**src/rtl/vga_frame_master_pkg.sv**
```systemverilog
// vga_pkg: shared FSM states, CSR offsets and pixel-word field layout for the frame master
package vga_pkg;
  typedef enum logic [2:0] {IDLE, RD_REQ, RD_WAIT, WR_PIX, DONE} state_t;
  localparam logic [3:0] CSR_CTRL = 4'd0;
  localparam logic [3:0] CSR_SRC = 4'd1;
  localparam logic [3:0] CSR_DST = 4'd2;
  localparam int Y_LSB = 24;
  localparam int Y_W = 7;
  localparam int X_LSB = 16;
  localparam int X_W = 8;
  localparam int PIX_LSB = 0;
  localparam int PIX_W = 8;
  localparam int LANE_W = 2;
  function automatic logic [31:0] pack_pixel(input logic [Y_W-1:0] y, input logic [X_W-1:0] x, input logic [PIX_W-1:0] p);
    return (32'(y) << Y_LSB) | (32'(x) << X_LSB) | (32'(p) << PIX_LSB);
  endfunction
endpackage

```
**src/rtl/vga_frame_master_if.sv**
```systemverilog
// vga_frame_master_if: CSR slave port and Avalon-MM master port of the frame master
interface vga_frame_master_if;
  logic [3:0] slave_address;
  logic slave_read;
  logic [31:0] slave_readdata;
  logic slave_write;
  logic [31:0] slave_writedata;
  logic slave_waitrequest;
  logic [31:0] master_address;
  logic master_read;
  logic [31:0] master_readdata;
  logic master_readdatavalid;
  logic master_write;
  logic [31:0] master_writedata;
  logic master_waitrequest;
  modport master (
    input slave_address, slave_read, slave_write, slave_writedata,
    input master_readdata, master_readdatavalid, master_waitrequest,
    output slave_readdata, slave_waitrequest,
    output master_address, master_read, master_write, master_writedata
  );
  modport slave (
    output slave_address, slave_read, slave_write, slave_writedata,
    output master_readdata, master_readdatavalid, master_waitrequest,
    input slave_readdata, slave_waitrequest,
    input master_address, master_read, master_write, master_writedata
  );
endinterface

```
**src/rtl/vga_frame_master_pixel_scan.sv**
```systemverilog
// pixel_scan: row-major x/y position plus byte-lane counter for the pixel currently being written
module pixel_scan
  import vga_pkg::*;
#(
  parameter int WIDTH = 160,
  parameter int HEIGHT = 120
) (
  input  logic clk,
  input  logic reset_n,
  input  logic clr,
  input  logic adv,
  output logic [X_W-1:0] x,
  output logic [Y_W-1:0] y,
  output logic [LANE_W-1:0] lane,
  output logic last
);
  logic x_end;
  assign x_end = x == X_W'(WIDTH - 1);
  assign last = x_end && y == Y_W'(HEIGHT - 1);
  // step one pixel per accepted write, wrapping x at the row end
  always_ff @(posedge clk)
    if (!reset_n || clr) begin
      x <= '0;
      y <= '0;
      lane <= '0;
    end else if (adv) begin
      lane <= lane + 1'b1;
      x <= x_end ? '0 : x + 1'b1;
      y <= x_end ? y + 1'b1 : y;
    end
endmodule

```
**src/rtl/vga_frame_master.sv**
```systemverilog
// vga_frame_master: reads a packed 8-bit frame word by word and writes each pixel to a VGA slave
module vga_frame_master
  import vga_pkg::*;
#(
  parameter int WIDTH = 160,
  parameter int HEIGHT = 120
) (
  input logic clk,
  input logic reset_n,
  vga_frame_master_if.master bus
);
  state_t state, state_nx;
  logic [31:0] csr_src, csr_dst, ptr, cap, addr, wdata;
  logic [X_W-1:0] x;
  logic [Y_W-1:0] y;
  logic [LANE_W-1:0] lane;
  logic last, start, clr, accept, rd, wr;
  assign start = bus.slave_write && bus.slave_address == CSR_CTRL;
  assign clr = state == IDLE && start;
  assign accept = state == WR_PIX && !bus.master_waitrequest;
  pixel_scan #(.WIDTH(WIDTH), .HEIGHT(HEIGHT)) u_scan (
    .clk(clk), .reset_n(reset_n), .clr(clr), .adv(accept),
    .x(x), .y(y), .lane(lane), .last(last)
  );
  // state register
  always_ff @(posedge clk)
    state <= !reset_n ? IDLE : state_nx;
  // CSRs only change while idle; the pointer walks the source frame a word at a time
  always_ff @(posedge clk)
    if (!reset_n) begin
      csr_src <= '0;
      csr_dst <= '0;
      ptr <= '0;
      cap <= '0;
    end else begin
      if (state == IDLE && bus.slave_write && bus.slave_address == CSR_SRC) csr_src <= bus.slave_writedata;
      if (state == IDLE && bus.slave_write && bus.slave_address == CSR_DST) csr_dst <= bus.slave_writedata;
      if (clr) ptr <= csr_src;
      else if (accept && lane == 2'd3) ptr <= ptr + 32'd4;
      if (state == RD_WAIT && bus.master_readdatavalid) cap <= bus.master_readdata;
    end
  // next state and raw bus request; requests stay asserted while the interconnect stalls
  always_comb begin
    state_nx = state;
    rd = 1'b0;
    wr = 1'b0;
    addr = '0;
    wdata = '0;
    unique case (state)
      IDLE: state_nx = start ? RD_REQ : IDLE;
      RD_REQ: begin
        rd = 1'b1;
        addr = ptr;
        state_nx = bus.master_waitrequest ? RD_REQ : RD_WAIT;
      end
      RD_WAIT: state_nx = bus.master_readdatavalid ? WR_PIX : RD_WAIT;
      WR_PIX: begin
        wr = 1'b1;
        addr = csr_dst;
        wdata = pack_pixel(y, x, cap[{lane, 3'b000} +: 8]);
        state_nx = !accept ? WR_PIX : last ? DONE : lane == 2'd3 ? RD_REQ : WR_PIX;
      end
      DONE: state_nx = IDLE;
      default: state_nx = IDLE;
    endcase
  end
  assign bus.master_read = reset_n && rd;
  assign bus.master_write = reset_n && wr;
  assign bus.master_address = reset_n ? addr : '0;
  assign bus.master_writedata = reset_n ? wdata : '0;
  assign bus.slave_waitrequest = reset_n && start && state != DONE;
  assign bus.slave_readdata = reset_n && bus.slave_read ?
    (bus.slave_address == CSR_CTRL ? {31'b0, state != IDLE} :
     bus.slave_address == CSR_SRC ? csr_src :
     bus.slave_address == CSR_DST ? csr_dst : '0) : '0;
endmodule

```
**src/flat_wrapper.sv**
```systemverilog
// flat-port wrapper written by rule: the top's interface ports become plain ports
module vga_frame_master_flat import vga_pkg::*;
#(
  parameter int WIDTH = 160,
  parameter int HEIGHT = 120
)
  (clk, reset_n, bus_slave_address, bus_slave_read, bus_slave_write, bus_slave_writedata, bus_master_readdata, bus_master_readdatavalid, bus_master_waitrequest, bus_slave_readdata, bus_slave_waitrequest, bus_master_address, bus_master_read, bus_master_write, bus_master_writedata);
  vga_frame_master_if bus_i ();
  input logic clk;
  input logic reset_n;
  input wire logic [$bits(bus_i.slave_address)-1:0] bus_slave_address;
  input wire logic [$bits(bus_i.slave_read)-1:0] bus_slave_read;
  input wire logic [$bits(bus_i.slave_write)-1:0] bus_slave_write;
  input wire logic [$bits(bus_i.slave_writedata)-1:0] bus_slave_writedata;
  input wire logic [$bits(bus_i.master_readdata)-1:0] bus_master_readdata;
  input wire logic [$bits(bus_i.master_readdatavalid)-1:0] bus_master_readdatavalid;
  input wire logic [$bits(bus_i.master_waitrequest)-1:0] bus_master_waitrequest;
  output wire logic [$bits(bus_i.slave_readdata)-1:0] bus_slave_readdata;
  output wire logic [$bits(bus_i.slave_waitrequest)-1:0] bus_slave_waitrequest;
  output wire logic [$bits(bus_i.master_address)-1:0] bus_master_address;
  output wire logic [$bits(bus_i.master_read)-1:0] bus_master_read;
  output wire logic [$bits(bus_i.master_write)-1:0] bus_master_write;
  output wire logic [$bits(bus_i.master_writedata)-1:0] bus_master_writedata;
  assign bus_i.slave_address = bus_slave_address;
  assign bus_i.slave_read = bus_slave_read;
  assign bus_i.slave_write = bus_slave_write;
  assign bus_i.slave_writedata = bus_slave_writedata;
  assign bus_i.master_readdata = bus_master_readdata;
  assign bus_i.master_readdatavalid = bus_master_readdatavalid;
  assign bus_i.master_waitrequest = bus_master_waitrequest;
  assign bus_slave_readdata = bus_i.slave_readdata;
  assign bus_slave_waitrequest = bus_i.slave_waitrequest;
  assign bus_master_address = bus_i.master_address;
  assign bus_master_read = bus_i.master_read;
  assign bus_master_write = bus_i.master_write;
  assign bus_master_writedata = bus_i.master_writedata;
  vga_frame_master #(.WIDTH(WIDTH), .HEIGHT(HEIGHT)) u_core (.clk(clk), .reset_n(reset_n), .bus(bus_i));
endmodule
```
**config.mk**
```make
export PLATFORM = ihp-sg13g2
export DESIGN_NAME = vga_frame_master_flat
export DESIGN_NICKNAME = d
export VERILOG_FILES = /design/src/rtl/vga_frame_master_pkg.sv /design/src/rtl/vga_frame_master_if.sv /design/src/rtl/vga_frame_master_pixel_scan.sv /design/src/rtl/vga_frame_master.sv /design/src/flat_wrapper.sv
export SDC_FILE = /design/constraint.sdc
export NUM_CORES = 1
export LEC_CHECK = 0
export ABC_CLOCK_PERIOD_IN_PS = 1300
export BUFFER_PORTS_ARGS = -buffer_cell sg13g2_buf_1
export CAP_MARGIN = 25
export CORE_MARGIN = 25
export CORE_UTILIZATION = 43
export DETAILED_ROUTE_END_ITERATION = 8
export GPL_TIMING_DRIVEN = 0
export HOLD_SLACK_MARGIN = 0.03
export PLACE_DENSITY = 0.66
export RECOVER_POWER = 25
export SLEW_MARGIN = 25
export SYNTH_ARGS = -nofsm -noshare
export SYNTH_HDL_FRONTEND = slang
export SYNTH_SLANG_ARGS = --single-unit
export TNS_END_PERCENT = 5
```
**constraint.sdc**
```tcl
create_clock -name clk -period 1.3 [get_ports clk]
set_input_delay 0.26 -clock clk [delete_from_list [all_inputs] [get_ports clk]]
set_output_delay 0.26 -clock clk [all_outputs]
set_load 0.01 [all_outputs]
```
# Yosys cells after proc, flatten, opt, wreduce, memory -nomap -nowiden
# Index checks and enable logic that the tools add are counted.
# W data, S select, Z words.
[classes]
eq_ne = 9
bitwise = 2
mux = 20
n_reduce_logical = 22
n_mul = 0
shift = 1
n_lt_le_gt_ge = 0
add_sub_neg = 4
div_mod_pow = 0
[ops]
columns = ["cell", "n"]
rows = [
  ["$mux W32", 9],
  ["$pmux W32 S2", 1],
  ["$add A32 B3 Y32 const B", 1],
  ["$or A32 B8 Y32", 1],
  ["$shiftx A32 B6 Y8", 1],
  ["$or A31 B24 Y31", 1],
  ["$logic_and A1 B1 Y1", 14],
  ["$pmux W3 S4", 1],
  ["$add A8 B1 Y8 const B", 1],
  ["$eq A8 B8 Y1 const B", 1],
  ["$mux W8", 1],
  ["$add A7 B1 Y7 const B", 1],
  ["$eq A7 B7 Y1 const B", 1],
  ["$eq A3 B2 Y1 const B", 2],
  ["$mux W3", 2],
  ["$eq A4 B1 Y1 const B", 1],
  ["$eq A4 B2 Y1 const B", 1],
  ["$logic_not A4 Y1", 1],
  ["$mux W1", 4],
  ["$mux W2", 2],
  ["$eq A3 B1 Y1 const B", 1],
  ["$logic_not A3 Y1", 1],
  ["$ne A3 B3 Y1 const B", 1],
  ["$reduce_bool A3 Y1", 1],
  ["other kinds (6)", 7],
]
[totals]
ramBits = 0
romBits = 0
output_inout_bits = 99
in_bits = 74
n_memories = 0
elab_cells = 66
latch_bits = 0
reg_bits = 148

# Logic depth before layout (Yosys ltp)
# Gate-level depths: netlist of the first run.
[depth]
ltp_word = 5
depth_mapped = 9
mapped_depth_nobuf = 5

# Modules after synthesis
# Synthesis of the first run repeated with hierarchy kept, for this count alone.
[hier_totals]
cells_unflattened = 897
area_unflattened_um2 = 15365.3
[modules_own_cells]
columns = ["module", "cells_per_inst", "area_each_um2", "n_inst", "seq_area_each_um2"]
rows = [
  ["vga_frame_master", 804, 13761.4, 1, 6417.5],
  ["pixel_scan", 93, 1603.9, 1, 832.8],
]

# Least setup slack after synthesis of the first run
# Ideal clock, no wire load.
[synth_path]
kind = "register to register"
from = "register u_core.ptr[3]"
to = "register u_core.ptr[30]"
path_slack_ps = 80
t_required_ps = 1174
n_path_buf = 3
setup_time_ps = 126
synth_period_minus_slack_ps = 1220
stages_incl_launch_ff = 9
arrival_time_ps = 1094
path_cell_list = "dfrbpq_1 buf_4 and4_1 buf_2 nand4_1 buf_2 nor4_1 mux2_1 a21oi_1"
[synth_via]
elab_chain_len = 3
[synth_lines]
columns = ["element", "line_no", "source"]
rows = [
  ["start, declared", "vga_frame_master.sv:13", "logic [31:0] csr_src, csr_dst, ptr, cap, addr, wdata;"],
  ["start signal, assigned", "vga_frame_master.sv:38", "if (clr) ptr <= csr_src;"],
  ["start signal, assigned", "vga_frame_master.sv:39", "else if (accept && lane == 2'd3) ptr <= ptr + 32'd4;"],
  ["$add A32 B3 Y32", "vga_frame_master.sv:39", ""],
  ["$mux W32", "vga_frame_master.sv:39", ""],
  ["$mux W32", "vga_frame_master.sv:38", ""],
]
# Every way passes these cells. The select of a mux whose other input is x is not followed.
# A chain may end at the register's enable or synchronous reset.

# Worst setup path in the final report of the first run
[layout_path]
from = "register u_core.state[2]"
to = "output port bus_master_address[26]"
[layout_via]
elab_chain_len = 3
word_cells_on_any_way = 4
cone_classes = "eq/ne: 2; mux: 2"
[layout_lines]
columns = ["element", "line_no", "source"]
rows = [
  ["start, declared", "vga_frame_master.sv:12", "state_t state, state_nx;"],
  ["start signal, assigned", "vga_frame_master.sv:27", "state <= !reset_n ? IDLE : state_nx;"],
  ["$eq A3 B2 Y1 or $eq A3 B1 Y1 (tied branches)", "vga_frame_master.sv:49", "unique case (state)"],
  ["$pmux W32 S2 *", "vga_frame_master.sv:49", ""],
  ["$mux W32 *", "vga_frame_master.sv:69", "assign bus.master_address = reset_n ? addr : '0;"],
  ["end, declared", "flat_wrapper.sv:20", "output wire logic [$bits(bus_i.master_address)-1:0] bus_master_address;"],
]
# Every way passes the cells marked *; elsewhere a longest branch is shown, timed or not.

==> reports/summary.log, run 1 <==
INFO  grt            grt_first_pass_wirelength=60.76mm
INFO  routing        routedLengthmetal2=20.88mm
INFO  timing         relSlewSlack=0.9024
INFO  clock_network  h_tree_depth=5
INFO  setup_path     crit_path_start_kind=flop
INFO  routing        dr.pass1.iters=5
INFO  routing        post_detailed_route_wirelength_per_cell=30.81um
INFO  yosys          ys_ff_latch=148
INFO  yosys          synth_warnings=1
INFO  min_path       worstHoldPathCells=3
INFO  timing         skew=14.65ps
INFO  finish         final-seq-area=7261squm
INFO  power_and_ir_drop max-vdd-ir-drop=12.07mV
INFO  clock_network  cts_buffer_depth=3
INFO  timing         min_period_over_period=1.240
INFO  clock_network  cts_tree=built
INFO  setup_path     critical_path_arrival=1350ps
INFO  routing        wl_metal3=19.12mm
INFO  yosys          postSynthCellCount=889
INFO  floorplan      design.portCount=173
INFO  floorplan      core_area=34850squm
INFO  setup_path     reg2regPathDepth=6
INFO  timing         max_clock_freq=620.1MHz
INFO  yosys          synth_cell_type_count=35
INFO  finish         combined_area_of_the_multi_input_logic_cells=7069squm
INFO  yosys          syn_area_per_cell=17.21squm
INFO  clock_network  tritoncts.num_buffers=49
INFO  power_and_ir_drop power_density=553.1nW/um^2
INFO  routing        vias_per_cell=5.690
INFO  setup_path     critical-path-slowest-cell=sg13g2_dfrbpq_2
INFO  yosys          xor_xnor_cell_area_share_of_the_yosys_netlist=0.01993
INFO  clock_network  clk_pin_slew=30ps
INFO  grt            grt_max_degree=17
INFO  timing         post-route-min-period=1613ps
INFO  grt            grt.overflow.total=0
INFO  clock_network  clock_tree.root_cell=sg13g2_buf_8
INFO  timing         fin_setup_tns=-18240ps
INFO  finish         antenna-diode-count=0
INFO  grt            global_routing_usage_summed_across_all_routing_layers=0.09410
INFO  place          gpl.final_weighted_congestion=0.5492
INFO  setup_path     required=1040ps
INFO  floorplan      die_width=238.6um
INFO  place          port_buffers=163
INFO  run_status     outcome=finished with violations
INFO  clock_network  insertion_delay=380ps
INFO  routing        drt.antenna.violating_nets=0
INFO  grt            via_count_of_the_first_global_routing_pass=7947
INFO  floorplan      die_area=56940squm
INFO  place          dp_slack=-892.7ps
INFO  routing        vias=7659
INFO  place          hpwl=31.91mm
INFO  finish         layout_common_cells=sg13g2_tiehi (148), sg13g2_dfrbpq_1 (142), sg13g2_and2_1 (135)
INFO  routing        wl_metal4=1.457mm
INFO  finish         final_cell_count_no_fill=1346
INFO  routing        detail_route.drc_violations=0
INFO  yosys          synth_compound_area_frac=0.08510
INFO  finish         layout-drive-gt1-share=0.2110
INFO  run_status     failing_checks=max-fanout violations, negative setup slack
INFO  min_path       worst_hold_path_type=input port to flop
INFO  clock_network  clock_sinks=148
INFO  timing         final_critical_path_setup_slack=-312.5ps
INFO  timing         pins_over_their_fanout_limit=1
INFO  yosys          synth.yosys.seq_area_share=0.4740
INFO  timing         setup-violations-final=133
INFO  finish         area_delta_synth_final=41.97%
INFO  setup_path     timing.critical_path.slowest_cell_delay=190ps
INFO  job            cap_violations=0
INFO  setup_path     timing.setup.critical_path_class=flop to output pin
INFO  floorplan      tapcell_cnt=0
INFO  timing         rsz0062_at_grt=yes
INFO  place          placedCellCount=1265
INFO  timing         timing.final.max_slew_violations=0
INFO  yosys          main_combinational_cell_family_by_area_after_synthesis=simple AND/OR/NAND/NOR gates
INFO  routing        drt-total-wl=41.47mm
INFO  yosys          synth_mux_area_frac=0.1480
INFO  setup_path     crit_path_cell_trace=nand2b_2 > nor3_2 > buf_8 > buf_16 > buf_16 > a22oi_1 > inv_1 > buf_2
INFO  finish         final_nets=1410
INFO  finish         fillCellCount=1772
INFO  floorplan      rows=49
INFO  floorplan      floorplan.initialDensity=0.4390
INFO  yosys          fraction_of_the_mapped_netlist_area_in_simple_logic_gates=0.2011
INFO  setup_path     critPathCaptureType=output pin
INFO  setup_path     cp_max_fo=8
INFO  yosys          syn-cell-area=15300squm
INFO  grt            grt_antenna_before_repair=0
INFO  power_and_ir_drop total_leakage_power=995.5nW
INFO  floorplan      fp.dieH=238.6um
INFO  timing         finalHoldViolations=0
INFO  setup_path     critical_path.most_common_cell=sg13g2_buf_16
INFO  timing         final.hold.worst_slack=148.9ps
INFO  routing        drt-initial-drc-count=427
INFO  timing         worst-slew-pin-transition=244.7ps
INFO  finish         final_common_cell=sg13g2_tiehi
-- layout make-up --
| cell class | instances | area share |
|---|---|---|
| Clock buffer | 49 | 0.06925 |
| Buffer | 92 | 0.06683 |
| Multi-Input combinational cell | 601 | 0.3255 |
| Sequential cell | 148 | 0.3343 |
| Inverter | 44 | 0.01119 |
| Clock inverter | 12 | 0.003007 |
| Timing Repair Buffer | 243 | 0.1375 |
| Tie cell | 157 | 0.05246 |
-- worst paths after layout --
check	slack, ps	end	startpoint
hold / removal	150	u_core.cap[12]	bus_master_readdata[12]
setup / recovery	-310	bus_master_address[26]	u_core.state[2]
hold reg to reg	300	u_core.ptr[13]	u_core.csr_src[13]
setup reg to reg	-110	u_core.ptr[30]	u_core.ptr[22]
-- where the power goes --
part / switching, mW / internal, mW
clock network: 1.66 / 3.67
registers: 0.0200 / 6.22
logic: 0.251 / 0.192
-- worst max-delay path: cells and delay by family (launching register included) --
kind / cells / cell delay [ps]
AOI/OAI and AO/OA: 1 / 90
and+or+nand+nor: 2 / 270
DFF: 1 / 190
buffers and inverters: 5 / 430
-- synthesized netlist by cell type, drive strengths merged --
cell / instances / area [sq um]
and4: 11 / 159.7
xnor2: 8 / 116.1
a22oi: 76 / 824.5
or3: 2 / 25.40
nand2b: 7 / 63.50
tielo: 1 / 7.258
inv: 44 / 239.5
mux4: 8 / 304.8
nor4: 6 / 76.20
nand4: 22 / 239.5
or4: 1 / 14.52
nor3: 15 / 143.3
xor2: 13 / 188.7
nand2: 34 / 246.8
dfrbpq: 148 / 7250
mux2: 108 / 1960
a21oi: 31 / 281.2
a221oi: 2 / 29.03
and3: 6 / 76.20
nand3b: 6 / 76.20
o21ai: 17 / 154.2
nor2: 60 / 439.1
and2: 135 / 1225
a21o: 1 / 12.70
nand3: 25 / 226.8
buf: 94 / 845.5
nor2b: 4 / 36.29
or2: 3 / 27.22
tiehi: 1 / 7.258
-- through the flow --
step | utilization | area, sq um | power [mW]
global route | 0.6232 | 21720 | 12.33
CTS | 0.6047 | 21080 | 12.01
detailed placement | 0.5173 | 18030 | 6.637
finish | 0.6232 | 21720 | 12.01
floorplan | - | 16420 | 6.474
global placement | 0.5052 | 17610 | 6.603
-- flip-flops by register name, summed over array words and instances (netlist names) --
name,flops
u_core.u_scan.y,7
u_core.csr_dst,32
u_core.csr_src,32
u_core.u_scan.lane,2
u_core.u_scan.x,8
u_core.ptr,32
u_core.cap,32
u_core.state,3
-- metal layers --
layer / vias to the layer above / part of all wire / track usage
Metal1: 3958 / - / -
Metal3: 218 / 0.46 / 0.1568
Metal2: 3479 / 0.50 / 0.2227
Metal5: - / 0.00022 / 0
Metal4: 4 / 0.035 / 0.003687
-- what timing repair did --
action / 4_1_cts / 5_1_grt
pin swaps: 23 / 52
setup buffers: 12 / 10
resized for setup: 270 / 72
setup endpoints to repair: 218 / 197
hold buffers: 0 / 0
-- kinds of logic (layout without fill, tap and decap cells) --
kind of cell / count (synthesis) / in the layout
mux: 116 / 116
other cells: 2 / 157
flops: 148 / 148
buf+inv: 138 / 440
simple gates: 337 / 337
compound gates: 127 / 127
xor+xnor: 21 / 21
(Power assumes the default switching activity.)
==> run 2, diff against run 1 <==
==> constraint.sdc (replaced) <==
create_clock -name clk -period 1.3 [get_ports clk]
set_input_delay 0 -clock clk [delete_from_list [all_inputs] [get_ports clk]]
set_output_delay 0 -clock clk [all_outputs]
set_load 0.01 [all_outputs]
==> reports/summary.log, run 2 (synthesized netlist as in run 1, its figures left out) <==
INFO  run_status     outcome=finished with violations
INFO  run_status     failing_checks=max-fanout violations, negative setup slack
INFO  floorplan      core_area=34850squm
INFO  routing        drt-total-wl=41.72mm
INFO  floorplan      die_width=238.6um
INFO  finish         layout_common_cells=sg13g2_buf_1 (178), sg13g2_tiehi (148), sg13g2_dfrbpq_1 (142)
INFO  place          dp_slack=-632.7ps
INFO  grt            grt.overflow.total=0
INFO  routing        dr.pass1.iters=4
INFO  finish         final_nets=1473
INFO  floorplan      tapcell_cnt=0
INFO  floorplan      design.portCount=173
INFO  setup_path     critPathCaptureType=flop
INFO  clock_network  clk_pin_slew=30ps
INFO  place          postPlaceCellArea=18030squm
INFO  timing         setup-violations-final=115
INFO  place          hpwl=31.91mm
INFO  timing         pins_over_their_fanout_limit=1
INFO  place          port_buffers=163
INFO  setup_path     startpoint=u_core.state[2]
INFO  grt            grt_antenna_before_repair=0
INFO  timing         fin_setup_tns=-4356ps
INFO  power_and_ir_drop power=12.11mW
INFO  clock_network  h_tree_depth=5
INFO  finish         area_delta_synth_final=45.53%
INFO  finish         final_common_cell=sg13g2_buf_1
INFO  clock_network  clock_sinks=148
INFO  clock_network  clock_tree.root_cell=sg13g2_buf_8
INFO  timing         worst-slew-pin-transition=505.2ps
INFO  min_path       worst_hold_path_type=input port to flop
INFO  setup_path     critical_path_arrival=1630ps
INFO  clock_network  tritoncts.num_buffers=49
INFO  finish         layout.core_utilization=0.6388
INFO  routing        vias_per_cell=5.573
INFO  grt            global_routing_usage_summed_across_all_routing_layers=0.09530
INFO  power_and_ir_drop power_density=543.8nW/um^2
INFO  finish         layout-drive-gt1-share=0.1618
INFO  floorplan      rows=49
INFO  routing        drt.antenna.violating_nets=0
INFO  grt            via_count_of_the_first_global_routing_pass=8254
INFO  timing         timing.final.max_slew_violations=0
INFO  clock_network  cts_buffer_depth=3
INFO  job            cap_violations=0
INFO  finish         final_design_area_no_fill=22260squm
INFO  timing         max_clock_freq=717.1MHz
INFO  power_and_ir_drop total_leakage_power=965.3nW
INFO  min_path       timing.hold.worst.start=reset_n
INFO  timing         rsz0062_at_grt=yes
INFO  clock_network  cts_tree=built
INFO  floorplan      fp.dieH=238.6um
INFO  finish         fillCellCount=1748
INFO  place          gpl.final_weighted_congestion=0.5492
INFO  timing         post-route-min-period=1394ps
INFO  power_and_ir_drop max-vdd-ir-drop=18.28mV
INFO  setup_path     worstReg2RegStart=u_core.state[2]
INFO  routing        detail_route.drc_violations=0
INFO  timing         relSlewSlack=0.7985
INFO  timing         min_period_over_period=1.073
INFO  grt            grt_max_degree=17
INFO  routing        vias=7853
INFO  timing         final_critical_path_setup_slack=-94.43ps
INFO  floorplan      die_area=56940squm
INFO  setup_path     crit_path_start_kind=flop
INFO  setup_path     cp_max_fo=8
INFO  floorplan      floorplan.initialDensity=0.4390
INFO  routing        drt-initial-drc-count=397
INFO  grt            grt_first_pass_wirelength=61.88mm
INFO  routing        post_detailed_route_wirelength_per_cell=29.61um
INFO  setup_path     required=1540ps
INFO  timing         skew=7.432ps
INFO  setup_path     timing.setup.critical_path_class=flop to flop
INFO  clock_network  insertion_delay=370ps
INFO  finish         antenna-diode-count=0
INFO  timing         finalHoldViolations=0
==> run 2: where the power goes <==
group / total, mW / internal (mW) / switching [mW]
logic: 0.535 / 0.271 / 0.264
registers: 6.24 / 6.22 / 0.0200
clock network: 5.34 / 3.67 / 1.66
total: 12.1 / 10.2 / 1.95
==> run 2: what timing repair did <==
item,in CTS,in global routing
hold buffers,66,0
endpoints found under the setup margin,190,161
pin swaps,20,30
setup buffers,15,4
endpoints found under the hold margin,98,0
resized for setup,193,63
gates cloned,0,0
==> run 2: worst max-delay path, stage by stage, from the launching register on <==
cell and delay (ps):
sg13g2_dfrbpq_2 200, sg13g2_nor2_1 210, sg13g2_and4_1 240, sg13g2_buf_8 110
sg13g2_buf_2 90, sg13g2_buf_2 130, sg13g2_nand2_1 80, sg13g2_mux2_1 130
sg13g2_a21oi_1 70
==> run 2: final timing paths <==
path | endpoint | slack [ps] | depth (start not counted)
max reg2reg | u_core.ptr[25] | -90 | 8
min reg2reg | u_core.ptr[13] | 300 | 2
max | u_core.ptr[25] | -90 | 8
min | u_core.state[1] | 70 | 5
==> run 2: final cells by class <==
type | instances | area, sq um | share of cell area
Buffer | 92 | 1354 | 0.06079
Clock buffer | 49 | 1504 | 0.06756
Clock inverter | 12 | 65.32 | 0.002934
Inverter | 44 | 243.1 | 0.01092
Multi-Input combinational cell | 601 | 7022 | 0.3154
Sequential cell | 148 | 7261 | 0.3261
Tie cell | 157 | 1139 | 0.05118
Timing Repair Buffer | 306 | 3676 | 0.1651
==> run 2: routing by layer <==
layer,global-route usage,routed length (um)
Metal2,0.2296,21200
Metal3,0.1570,19290
Metal4,0.001956,1183
Metal5,0,36
==> run 2: through the flow <==
stage          hold slack [ps]  std cells
6_report                 69.22       1409
5_1_grt                  61.67       1409
4_1_cts                  39.57       1406
3_5_place_dp             247.4       1265
3_3_place_gp             237.4       1207
2_1_floorplan            83.16       1044
==> run 3, diff against run 2 <==
--- a/config.mk
+++ b/config.mk
@@ -13,10 +13,9 @@
 export DETAILED_ROUTE_END_ITERATION = 8
 export GPL_TIMING_DRIVEN = 0
 export HOLD_SLACK_MARGIN = 0.03
-export PLACE_DENSITY = 0.66
 export RECOVER_POWER = 25
 export SLEW_MARGIN = 25
 export SYNTH_ARGS = -nofsm -noshare
 export SYNTH_HDL_FRONTEND = slang
 export SYNTH_SLANG_ARGS = --single-unit
-export TNS_END_PERCENT = 5
+export TNS_END_PERCENT = 1
==> reports/summary.log, run 3 (synthesized netlist as in run 1, its figures left out) <==
INFO  finish         area_delta_synth_final=43.94%
INFO  place          placedCellCount=1265
INFO  job            cap_violations=0
INFO  timing         final.hold.worst_slack=82.96ps
INFO  timing         setup-violations-final=9
INFO  grt            grt.overflow.total=0
INFO  min_path       worst_hold_path_type=input port to flop
INFO  routing        post_detailed_route_wirelength_per_cell=29.37um
INFO  routing        routedLengthmetal2=20.70mm
INFO  routing        top_layer_used=Metal5
INFO  clock_network  tritoncts.num_buffers=49
INFO  finish         final_common_cell=sg13g2_buf_1
INFO  finish         final_nets=1472
INFO  grt            grt_first_pass_wirelength=61.06mm
INFO  routing        wl_metal4=1.325mm
INFO  setup_path     required=1540ps
INFO  timing         skew=14.63ps
INFO  floorplan      tapcell_cnt=0
INFO  routing        wl_metal3=19.28mm
INFO  timing         max_clock_freq=747.3MHz
INFO  finish         fillCellCount=1732
INFO  setup_path     crit_path_start_kind=flop
INFO  setup_path     critPathCaptureType=flop
INFO  finish         final_design_area_no_fill=22020squm
INFO  run_status     failing_checks=max-fanout violations, negative setup slack
INFO  setup_path     critical-path-slowest-cell=sg13g2_and4_2
INFO  timing         timing.final.max_slew_violations=0
INFO  setup_path     critPathTopFamily=simple AND/OR/NAND/NOR gates
INFO  floorplan      core_area=34850squm
INFO  floorplan      fp.dieH=238.6um
INFO  place          postPlaceCellArea=18030squm
INFO  setup_path     timing.critical_path.slowest_cell_delay=220ps
INFO  finish         layout.core_utilization=0.6319
INFO  timing         post-route-min-period=1338ps
INFO  timing         fin_setup_tns=-165.3ps
INFO  routing        drt.antenna.violating_nets=0
INFO  place          hpwl=31.92mm
INFO  timing         final_critical_path_setup_slack=-38.09ps
INFO  setup_path     critical_path_arrival=1580ps
INFO  grt            grt_antenna_before_repair=0
INFO  routing        detail_route.drc_violations=0
INFO  routing        drt-total-wl=41.36mm
INFO  clock_network  insertion_delay=370ps
INFO  setup_path     critical_path.most_common_cell=sg13g2_buf_8
INFO  place          gpl.final_weighted_congestion=0.5487
INFO  finish         final_cell_count_no_fill=1408
INFO  routing        dr.pass1.iters=5
INFO  timing         pins_over_their_fanout_limit=1
INFO  timing         min_period_over_period=1.029
INFO  floorplan      floorplan.initialDensity=0.4390
INFO  clock_network  cts_buffer_depth=3
INFO  grt            global_routing_usage_summed_across_all_routing_layers=0.09400
INFO  clock_network  cts_tree=built
INFO  clock_network  h_tree_depth=5
INFO  power_and_ir_drop total_leakage_power=979.0nW
INFO  timing         relSlewSlack=0.8179
INFO  finish         layout-drive-gt1-share=0.1555
INFO  clock_network  clk_pin_slew=30ps
INFO  finish         layout_common_cells=sg13g2_buf_1 (190), sg13g2_tiehi (148), sg13g2_dfrbpq_1 (142)
INFO  place          port_buffers=163
INFO  floorplan      design.portCount=173
INFO  floorplan      die_width=238.6um
INFO  power_and_ir_drop power=12.09mW
INFO  setup_path     cp_max_fo=8
INFO  timing         rsz0062_at_grt=yes
INFO  place          dp_slack=-646.6ps
INFO  floorplan      rows=49
INFO  power_and_ir_drop power_density=549.1nW/um^2
INFO  routing        drt-initial-drc-count=394
INFO  power_and_ir_drop max-vdd-ir-drop=15.17mV
INFO  setup_path     timing.setup.critical_path_class=flop to flop
INFO  grt            grt_max_degree=17
INFO  routing        vias=7850
INFO  timing         worst-slew-pin-transition=456.6ps
INFO  clock_network  clock_tree.root_cell=sg13g2_buf_8
INFO  finish         antenna-diode-count=0
INFO  setup_path     crit_path_cell_trace=buf_8 > and4_1 > buf_8 > and4_2 > buf_8 > nand4_1 > mux2_1 > o21ai_1
INFO  run_status     outcome=finished with violations
INFO  setup_path     critical_path_buf_inv_count=3
INFO  routing        vias_per_cell=5.575
INFO  clock_network  clock_sinks=148
INFO  grt            via_count_of_the_first_global_routing_pass=8186
INFO  floorplan      die_area=56940squm
INFO  timing         finalHoldViolations=0
## run 3: cell types whose count changed in the layout (fill, tap and decap cells not counted), moves of 2 or more
cell,delta
sg13g2_buf_4,-4
sg13g2_buf_2,-12
sg13g2_buf_1,+12
sg13g2_nor4_1,-2
sg13g2_buf_8,+14
sg13g2_nor4_2,+2
sg13g2_buf_16,-12
## run 3: report_power, final
part           total [mW]  switching [mW]  internal (mW)
registers            6.24          0.0197           6.22
clock network        5.33            1.65           3.67
logic               0.528           0.262          0.266
## run 3: cell type report
class / instances / area (sq um) / area share
sequential: 148 / 7261 / 0.3297
multi-input combinational: 601 / 7056 / 0.3204
timing repair buffer: 307 / 3611 / 0.1640
clock buffer: 49 / 1504 / 0.06830
buffer: 90 / 1141 / 0.05183
tie: 157 / 1139 / 0.05174
inverter: 44 / 243.1 / 0.01104
clock inverter: 12 / 65.32 / 0.002966
## run 3: worst register-to-register path, stage by stage, from the launching register on
cell             delay, ps
sg13g2_dfrbpq_1        190
sg13g2_buf_8            90
sg13g2_and4_1          160
sg13g2_buf_8            90
sg13g2_and4_2          220
sg13g2_buf_8           100
sg13g2_nand4_1         130
sg13g2_mux2_1          170
sg13g2_o21ai_1          50
## run 3: worst paths after layout
path,start,endpoint,slack (ps),cells past startpoint
worst min register to register,u_core.ptr[1],u_core.ptr[1],300,2
worst max register to register,u_core.ptr[3],u_core.ptr[31],-40,8
worst max-delay path,u_core.ptr[3],u_core.ptr[31],-40,8
worst min-delay path,reset_n,u_core.ptr[22],80,5
## run 3: timing repair
item	4_1_cts	5_1_grt
hold buffers	67	0
endpoints found under the hold margin	99	0
setup buffers	12	7
pin swaps	26	30
gates cloned	0	0
gates resized for setup	171	68
endpoints found under the setup margin	180	191
## run 3: metal layers
layer,global-route usage,up-vias
Metal3,0.1575,211
Metal1,-,4069
Metal4,0.0005267,6
Metal5,0,-
Metal2,0.2246,3564
